**config.mk**
```make
export PLATFORM = ihp-sg13g2
export DESIGN_NAME = io_ctrl
export DESIGN_NICKNAME = d
export VERILOG_FILES = /design/src/rtl/io_ctrl_pkg.sv /design/src/rtl/debouncer.sv /design/src/rtl/io_ctrl.sv
export SDC_FILE = /design/constraint.sdc
export NUM_CORES = 1
export LEC_CHECK = 0
export BUFFER_PORTS_ARGS = -buffer_cell sg13g2_buf_4
export CORE_ASPECT_RATIO = 0.5
export CORE_MARGIN = 18
export CORE_UTILIZATION = 60
export CTS_BUF_LIST = sg13g2_buf_8
export DETAILED_ROUTE_END_ITERATION = 7
export PLACE_DENSITY = 0.92
export SETUP_SLACK_MARGIN = 0.4
export SLEW_MARGIN = 20
export SYNTH_ARGS = -nofsm -noshare
export SYNTH_HDL_FRONTEND = slang
export SYNTH_SLANG_ARGS = --single-unit
```
**constraint.sdc**
```tcl
create_clock -name clk -period 5 [get_ports clk]
set_clock_uncertainty 0.2 [all_clocks]
set_input_delay 1 -clock clk [delete_from_list [all_inputs] [get_ports clk]]
set_output_delay 1 -clock clk [all_outputs]
set_load 0.01 [all_outputs]
```
**src/rtl/io_ctrl_pkg.sv**
```systemverilog
// Shared mode encoding and button channel assignments for the board I/O front-end.
package io_ctrl_pkg;

  typedef enum logic {
    MODE_HALT = 1'b0,
    MODE_RUN  = 1'b1
  } mode_t;

  localparam int unsigned BTN_RUN  = 0;
  localparam int unsigned BTN_STEP = 1;

endpackage

```
**src/rtl/debouncer.sv**
```systemverilog
// One push-button channel: synchroniser, stability counter, debounced level and press pulse.
module debouncer #(
  parameter int unsigned SYNC_STAGES = 2,
  parameter int unsigned DEB_CYCLES  = 500_000
) (
  input  logic i_clk,
  input  logic i_rst,
  input  logic i_btn_n,
  output logic o_level,
  output logic o_press
);

  localparam int unsigned CW = (DEB_CYCLES > 1) ? $clog2(DEB_CYCLES) : 1;
  localparam logic [CW-1:0] CNT_MAX = CW'(DEB_CYCLES - 1);

  logic [SYNC_STAGES-1:0] r_sync;
  logic [CW-1:0]          r_cnt;
  logic                   r_level;
  logic                   r_press;
  logic                   w_pressed;
  logic                   w_differs;
  logic                   w_accept;

  assign w_pressed = ~r_sync[SYNC_STAGES-1];
  assign w_differs = (w_pressed != r_level);
  assign w_accept  = w_differs && (r_cnt == CNT_MAX);

  // Sync flops reset to the released (high) pin level.
  always_ff @(posedge i_clk or posedge i_rst) begin
    if (i_rst) begin
      r_sync <= '1;
    end else begin
      r_sync <= {r_sync[SYNC_STAGES-2:0], i_btn_n};
    end
  end

  // Press pulse is registered alongside the level so both appear in the same cycle.
  always_ff @(posedge i_clk or posedge i_rst) begin
    if (i_rst) begin
      r_cnt   <= '0;
      r_level <= 1'b0;
      r_press <= 1'b0;
    end else begin
      r_press <= w_accept && w_pressed;
      if (!w_differs || w_accept) begin
        r_cnt <= '0;
      end else begin
        r_cnt <= r_cnt + 1'b1;
      end
      if (w_accept) begin
        r_level <= w_pressed;
      end
    end
  end

  assign o_level = r_level;
  assign o_press = r_press;

endmodule

```
**src/rtl/io_ctrl.sv**
```systemverilog
// Board I/O front-end: switch synchronisers, debounced buttons and the CPU clock-enable
// generator with RUN/HALT/single-step control.
module io_ctrl
  import io_ctrl_pkg::*;
#(
  parameter int unsigned N_BTN       = 3,
  parameter int unsigned SW_WIDTH    = 10,
  parameter int unsigned SYNC_STAGES = 2,
  parameter int unsigned DEB_CYCLES  = 500_000,
  parameter int unsigned DIVISOR     = 5_000_000
) (
  input  logic                clk,
  input  logic                rst,
  input  logic [N_BTN-1:0]    btn_n,
  input  logic [SW_WIDTH-1:0] sw,
  output logic [SW_WIDTH-1:0] sw_sync,
  output logic [N_BTN-1:0]    btn_level,
  output logic [N_BTN-1:0]    btn_press,
  output logic                run,
  output logic                cpu_en
);

  localparam int unsigned DW = (DIVISOR > 1) ? $clog2(DIVISOR) : 1;
  localparam logic [DW-1:0] DIV_MAX = DW'(DIVISOR - 1);

  logic [SW_WIDTH-1:0] r_sw_sync [SYNC_STAGES];
  mode_t               r_mode;
  mode_t               w_mode_next;
  logic [DW-1:0]       r_div;
  logic [DW-1:0]       w_div_next;
  logic                r_cpu_en;
  logic                w_cpu_en_next;
  logic                w_toggle;
  logic                w_step;

  always_ff @(posedge clk or posedge rst) begin
    if (rst) begin
      for (int unsigned i = 0; i < SYNC_STAGES; i++) begin
        r_sw_sync[i] <= '0;
      end
    end else begin
      r_sw_sync[0] <= sw;
      for (int unsigned i = 1; i < SYNC_STAGES; i++) begin
        r_sw_sync[i] <= r_sw_sync[i-1];
      end
    end
  end

  assign sw_sync = r_sw_sync[SYNC_STAGES-1];

  for (genvar g = 0; g < N_BTN; g++) begin : g_btn
    debouncer #(
      .SYNC_STAGES(SYNC_STAGES),
      .DEB_CYCLES (DEB_CYCLES)
    ) u_deb (
      .i_clk  (clk),
      .i_rst  (rst),
      .i_btn_n(btn_n[g]),
      .o_level(btn_level[g]),
      .o_press(btn_press[g])
    );
  end

  assign w_toggle = btn_press[BTN_RUN];

  always_ff @(posedge clk or posedge rst) begin
    if (rst) begin
      r_mode <= MODE_HALT;
    end else begin
      r_mode <= w_mode_next;
    end
  end

  always_comb begin
    w_mode_next = r_mode;
    if (w_toggle) begin
      w_mode_next = (r_mode == MODE_RUN) ? MODE_HALT : MODE_RUN;
    end
  end

  // A mode change in this cycle clears the divider and masks both step and divider pulses.
  always_comb begin
    w_step        = (r_mode == MODE_HALT) && btn_press[BTN_STEP] && !w_toggle;
    w_div_next    = '0;
    w_cpu_en_next = w_step;
    if ((r_mode == MODE_RUN) && !w_toggle) begin
      w_div_next = (r_div == DIV_MAX) ? '0 : r_div + 1'b1;
      if (r_div == DIV_MAX) begin
        w_cpu_en_next = 1'b1;
      end
    end
  end

  always_ff @(posedge clk or posedge rst) begin
    if (rst) begin
      r_div    <= '0;
      r_cpu_en <= 1'b0;
    end else begin
      r_div    <= w_div_next;
      r_cpu_en <= w_cpu_en_next;
    end
  end

  assign run    = (r_mode == MODE_RUN);
  assign cpu_en = r_cpu_en;

endmodule

```
==> impl_metrics.json, run 1 <==
{
  "outcome": "finished with violations",
  "violations": "hold timing, fanout limit",
  "avgSynthCellArea_um2": 18.9,
  "antenna_cells": 0,
  "power_density_mw_per_mm2": 214,
  "grt_pass1_vias": 3821,
  "post_cts_resized": 0,
  "fin_crit_sh": 0.436,
  "worstPathArrival_ns": 2.10,
  "r2r_start": "g_btn[1].u_deb.r_cnt[0]",
  "seq_area_frac_synth": 0.601,
  "path_clk_slew_ns": 0.03,
  "hold_viol_final": 1,
  "holdPathEnd": "sw_sync[5]",
  "synth_top_area_frac": 0.601,
  "grt_max_degree": 17,
  "start_util": 0.609,
  "cts.sinks": 114,
  "numCtsBuffers": 49,
  "firstDrtPassIters": 5,
  "detailroute.via_count": 3789,
  "synth.distinct_cells": 28,
  "synth_top_area_cell": "dfrbpq_1",
  "detail-route-antenna-nets": 0,
  "cpPeakStageDelay_ns": 0.25,
  "leakagePower_nw": 362,
  "clock.fmax_mhz": 458,
  "setup_violations": 0,
  "crit_path_max_fanout": 8,
  "layout-drive-gt1-share": 0.144,
  "cts_max_path_buffers": 3,
  "fin_tns_setup_ns": 0,
  "fin_nets": 588,
  "globalRouteOverflowTotal": 0,
  "place_congestion": 0.449,
  "ys.flop_type": "dfrbpq_1",
  "io_pins": 33,
  "core_mm2": 0.0153,
  "area_growth_pct": 18.4,
  "postCtsSetupBuffers": 0,
  "drtIter0Drc": 296,
  "rr_endpoint": "g_btn[1].u_deb.r_cnt[16]",
  "port_buffers": 32,
  "finalCriticalPeriod_ns": 2.18,
  "syn_area_mm2": 0.00930,
  "slew_viol_final": 0,
  "root_buffer": "buf_8",
  "crit_chain": "buf_4 -> inv_1 -> buf_1 -> buf_1 -> buf_1 -> buf_1",
  "startpoint_type": "primary input",
  "criticalPathCategory": "primary input to asynchronous set/reset pin",
  "cpMaxStageDelayCell": "buf_1",
  "worstMarginPinSlew_ns": 0.361,
  "grt_pass1_wl_um": 25200,
  "cp-end-kind": "asynchronous set/reset pin",
  "hold_class": "register to register",
  "drcViolationCount": 0,
  "clk_latency_ns": 0.30,
  "ys_ff_latch": 114,
  "fill_cells": 570,
  "dp_hpwl_um": 8710,
  "ir_worst_vdd_v": 0.00324,
  "synth_cells": 493,
  "antenna_found_initial": 0,
  "hold_start": "r_sw_sync[15]",
  "drv_fanout": 1,
  "die_w_um": 212,
  "htreeDepth": 5,
  "final_cells": 585,
  "finalInstanceArea_mm2": 0.0110,
  "place_area_mm2": 0.00961,
  "dp.cells": 512,
  "netlist_top_cells_area": "dfrbpq_1, nor2_1, xnor2_1",
  "synth.most_common_cell": "dfrbpq_1",
  "wl_um": 15400,
  "ys_top_cells_by_count": "dfrbpq_1, nor2_1, xnor2_1",
  "cts_tree": "built",
  "critPathRequiredTime_ns": 4.91,
  "worst_r2r_path_depth": 7,
  "syn-num-nets": 508,
  "avgRoutedWirePerCell_um": 26.4,
  "cts_hold_buf": 10,
  "hold_slack_ns": -0.000991,
  "rsz0062_at_grt": "no",
  "grt_usage": 0.0823,
  "row_count": 23,
  "crit_top_cell": "buf_1",
  "routed_via_density": 6.48,
  "yosys_warnings": 1,
  "tapCellCount": 0,
  "die_y_um": 124,
  "die-area_mm2": 0.0263,
  "reg2reg_slack_ns": 3.05,
  "slew_headroom": 0.856,
  "drv_cap": 0,
  "hold-path-cell-count": 0,
  "final_util": 0.721
}
registers in the layout, summed over array words and instances (netlist names):
signal               flops
run                      1
g_btn.u_deb.r_cnt       57
g_btn.u_deb.r_sync       6
g_btn.u_deb.o_press      3
g_btn.u_deb.o_level      3
r_sw_sync               10
r_div                   23
sw_sync                 10
cpu_en                   1
placed cells by master, fill, tap and decap left out:
master / instances
dfrbpq_1: 114
nor2_1: 89
buf_8: 49
xnor2_1: 44
inv_1: 36
xor2_1: 33
buf_4: 32
nand2_1: 30
buf_1: 27
nand3_1: 26
nand4_1: 19
nor3_1: 16
nor4_1: 11
dlygate4sd3_1: 10
and4_1: 7
nand2b_1: 6
or2_1: 6
and2_1: 5
a21oi_1: 5
and3_1: 4
o21ai_1: 4
nor2b_1: 4
nor4_2: 2
or4_1: 2
nor3_2: 1
nand3b_1: 1
a21o_1: 1
mux2_1: 1
final cells by class:
type | count | area, um^2 | share of cell area
inverters | 22 | 120 | 0.0109
repair buffers | 69 | 824 | 0.0748
clock inverters | 14 | 76.2 | 0.00692
clock buffers | 49 | 1160 | 0.105
flip-flops and latches | 114 | 5580 | 0.507
multi-input cells | 317 | 3250 | 0.295
layer usage:
layer,wire [um],GRT usage,part of all wire,vias to the layer above
Metal2,8400,0.224,0.54,1757
Metal3,6040,0.112,0.39,167
Metal1,-,-,-,1863
Metal5,3,0,0.00019,-
Metal4,1010,0.00765,0.065,2
critical path, delay by kind of cell:
| kind | cells | cell delay [ns] |
|---|---|---|
| buffers and inverters | 6 | 1.08 |
stage by stage:
stage | setup WS [ns] | power [mW]
global route | 2.72 | 2.42
finish | 2.82 | 2.35
detailed placement | 2.50 | 1.30
CTS | 2.80 | 2.35
floorplan | 1.64 | 1.28
global placement | 2.58 | 1.30
cells by family (layout without fill, tap and decap cells):
kind of cell / count (synthesis) / after routing / synth area share
flip-flops: 114 / 114 / 0.601
buffers and inverters: 62 / 154 / 0.0502
AND/OR/NAND/NOR: 229 / 229 / 0.217
XOR/XNOR: 77 / 77 / 0.120
AO/OA/AOI/OAI: 10 / 10 / 0.0101
multiplexers: 1 / 1 / 0.00195
how the worst max path moves through the flow:
| stage | from | end | slack (ns) | cells after the start |
|---|---|---|---|---|
| floorplan | rst | cpu_en | 1.64 | 1 |
| global placement | rst | g_btn[1].u_deb.r_cnt[10] | 2.58 | 6 |
| detailed placement | rst | g_btn[1].u_deb.r_cnt[10] | 2.50 | 6 |
| CTS | rst | g_btn[1].u_deb.r_cnt[10] | 2.80 | 6 |
| global route | rst | g_btn[1].u_deb.r_cnt[10] | 2.72 | 6 |
| finish | rst | g_btn[1].u_deb.r_cnt[4] | 2.82 | 6 |
power by group:
part	switching (mW)	internal, mW
clock	0.336	0.723
sequential	0.00599	1.25
combinational	0.0223	0.0198
(Power assumes the default switching activity.)
==> run 2: changes to the inputs <==
ABC_AREA = 1   (was default)
PLACE_DENSITY = 0.93   (was 0.92)
clock period = 2.17 ns   (was 5 ns; I/O delays follow)
==> impl_metrics.json, run 2 <==
{
  "ir_worst_vdd_v": 0.00472,
  "synth_top_area_cell": "dfrbpq_1",
  "antenna_found_initial": 0,
  "grt_use_metal4": 0.0390,
  "cp-end-kind": "register",
  "hold_viol_final": 0,
  "cpMaxStageDelayCell": "nand4_1",
  "crit_top_cell": "buf_1",
  "clock.fmax_mhz": 448,
  "row_count": 22,
  "fill_cells": 314,
  "clk_latency_ns": 0.31,
  "finalCriticalPeriod_ns": 2.23,
  "detail-route-antenna-nets": 0,
  "cts_max_path_buffers": 3,
  "drv_cap": 0,
  "numCtsBuffers": 49,
  "wl_um": 29800,
  "fin_nets": 804,
  "avgRoutedWirePerCell_um": 37.2,
  "place_congestion": 0.467,
  "violations": "fanout limit, setup timing",
  "hold_class": "primary input to register",
  "path_buf_inv": 13,
  "final_util": 0.891,
  "cp_top_family": "buffers and inverters",
  "tapCellCount": 0,
  "synth_cells": 498,
  "root_buffer": "buf_8",
  "cts_tree": "built",
  "detailroute.via_count": 5672,
  "worstPathArrival_ns": 2.20,
  "mostFrequentLayoutCell": "buf_1",
  "critPathRequiredTime_ns": 2.14,
  "grt_usage": 0.128,
  "synth.distinct_cells": 25,
  "avgSynthCellArea_um2": 17.5,
  "grt_busiest_layer": "Metal2",
  "power_density_mw_per_mm2": 446,
  "setup_ws_ns": -0.0617,
  "yosys_warnings": 1,
  "dp.cells": 539,
  "mostFrequentLayoutCells": "buf_1, dfrbpq_1, inv_1",
  "ys.flop_type": "dfrbpq_1",
  "outcome": "finished with violations",
  "netlist_top_cells_area": "dfrbpq_1, nor2_1, nor3_1",
  "drv_fanout": 1,
  "setup_violations": 14,
  "leakagePower_nw": 233,
  "io_pins": 33,
  "regMostFlops": "g_btn.u_deb.r_cnt",
  "port_buffers": 32,
  "grt_max_degree": 17,
  "ys_top_cells_by_count": "dfrbpq_1, nor2_1, inv_1",
  "layout-drive-gt1-share": 0.278,
  "cts.sinks": 114,
  "drtIter0Drc": 836,
  "crit_path_max_fanout": 3,
  "metal3_usage": 0.165,
  "drcViolationCount": 0,
  "htreeDepth": 5,
  "worstMarginPinSlew_ns": 0.300,
  "criticalPathCategory": "register to register",
  "crit_chain": "inv_2 -> nor3_2 -> nand4_1 -> buf_1 -> buf_1 -> buf_1 -> buf_1 -> buf_2 -> buf_1 -> buf_2 -> buf_2 -> buf_1 -> buf_1 -> buf_1 -> buf_2 -> nor2_2 -> and2_1 -> nor2_1 -> nor3_1",
  "core_mm2": 0.0141,
  "area_growth_pct": 44.8,
  "path_clk_slew_ns": 0.03,
  "die_w_um": 206,
  "routed_via_density": 7.08,
  "regArea_mm2": 0.00560,
  "grt_pass1_wl_um": 35200,
  "cpPeakStageDelay_ns": 0.21,
  "final_cells": 801,
  "synth_top_area_frac": 0.642,
  "metal2_usage": 0.339,
  "syn_area_mm2": 0.00870,
  "start_util": 0.615,
  "fin_crit_sh": 1.03,
  "dp_hpwl_um": 9380,
  "ys_ff_latch": 114,
  "largest_reg_flops": 57,
  "grt_pass1_vias": 4749,
  "power_mw": 5.62,
  "syn-num-nets": 513,
  "synth.most_common_cell": "dfrbpq_1",
  "rsz0062_at_grt": "yes",
  "multi_input_area_mm2": 0.00284,
  "globalRouteOverflowTotal": 0,
  "die_y_um": 121,
  "startpoint_type": "register",
  "seq_area_frac_synth": 0.642,
  "die-area_mm2": 0.0250,
  "slew_headroom": 0.880,
  "antenna_cells": 0,
  "slew_viol_final": 0,
  "firstDrtPassIters": 5,
  "top_regs": "g_btn.u_deb.r_cnt (57), r_div (23)"
}
run 2: changes by cell type after synthesis, sizes merged, moves of 6 or more:
cell / delta
nor3: +63
inv: +57
xnor2: -43
xor2: -29
buf: -20
nand3: -14
nand2: +12
nand4: -12
nor2b: +10
and4: -6
or2: -6
run 2: logic make-up (layout without fill, tap and decap cells):
kind of cell	Yosys count	after routing	synth area share
simple gates	270	270	0.272
flops	114	114	0.642
compound gates	10	10	0.0111
xor+xnor	5	5	0.00835
buf+inv	99	402	0.0661
run 2: repair_timing:
item | CTS | global route
pin swaps | 35 | 52
gates resized for setup | 33 | 83
endpoints found under the hold margin | 12 | 9
setup buffers | 109 | 69
hold buffers | 12 | 9
setup endpoints to repair | 24 | 53
cloned | 0 | 0
run 2: cell type report:
class,instances,area share
Clock buffer,49,0.0918
Clock inverter,14,0.00605
Inverter,79,0.0367
Multi-Input combinational cell,285,0.226
Sequential cell,114,0.445
Timing Repair Buffer,260,0.195
run 2: metrics by stage:
| step | hold WS [ns] | TNS, ns | setup WS (ns) | area, um^2 |
|---|---|---|---|---|
| finish | 0.0264 | -0.302 | -0.0617 | 12600 |
| floorplan | -0.0164 | 0 | 0.395 | 8700 |
| CTS | 0.00482 | 0 | 0.285 | 11600 |
| global route | 0.00114 | -1.48 | -0.157 | 12600 |
| detailed placement | -0.0158 | 0 | 0.0234 | 9230 |
| global placement | -0.0163 | 0 | 0.264 | 9230 |
run 2: path summary, 6_finish.rpt:
kind	startpoint	end	slack, ns	cells after the start
worst max-delay path	r_div[2]	r_div[9]	-0.06	19
worst min-delay path	sw[3]	r_sw_sync[13]	0.03	1
worst max register to register	r_div[2]	r_div[9]	-0.06	19
worst min register to register	r_sw_sync[11]	sw_sync[1]	0.04	0
max in group asynchronous	rst	g_btn[0].u_deb.r_cnt[10]	1.05	4
min in group asynchronous	rst	r_sw_sync[17]	0.33	3
run 2: report_power, final:
part           switching [mW]  internal, mW
clock                   0.930          1.67
combinational          0.0759        0.0599
sequential             0.0136          2.87
total                    1.02          4.60
run 2: routing by layer:
metal	up-vias	wire length, um
Metal5	-	287
Metal4	48	6010
Metal3	724	11100
Metal2	2631	12400
Metal1	2269	-
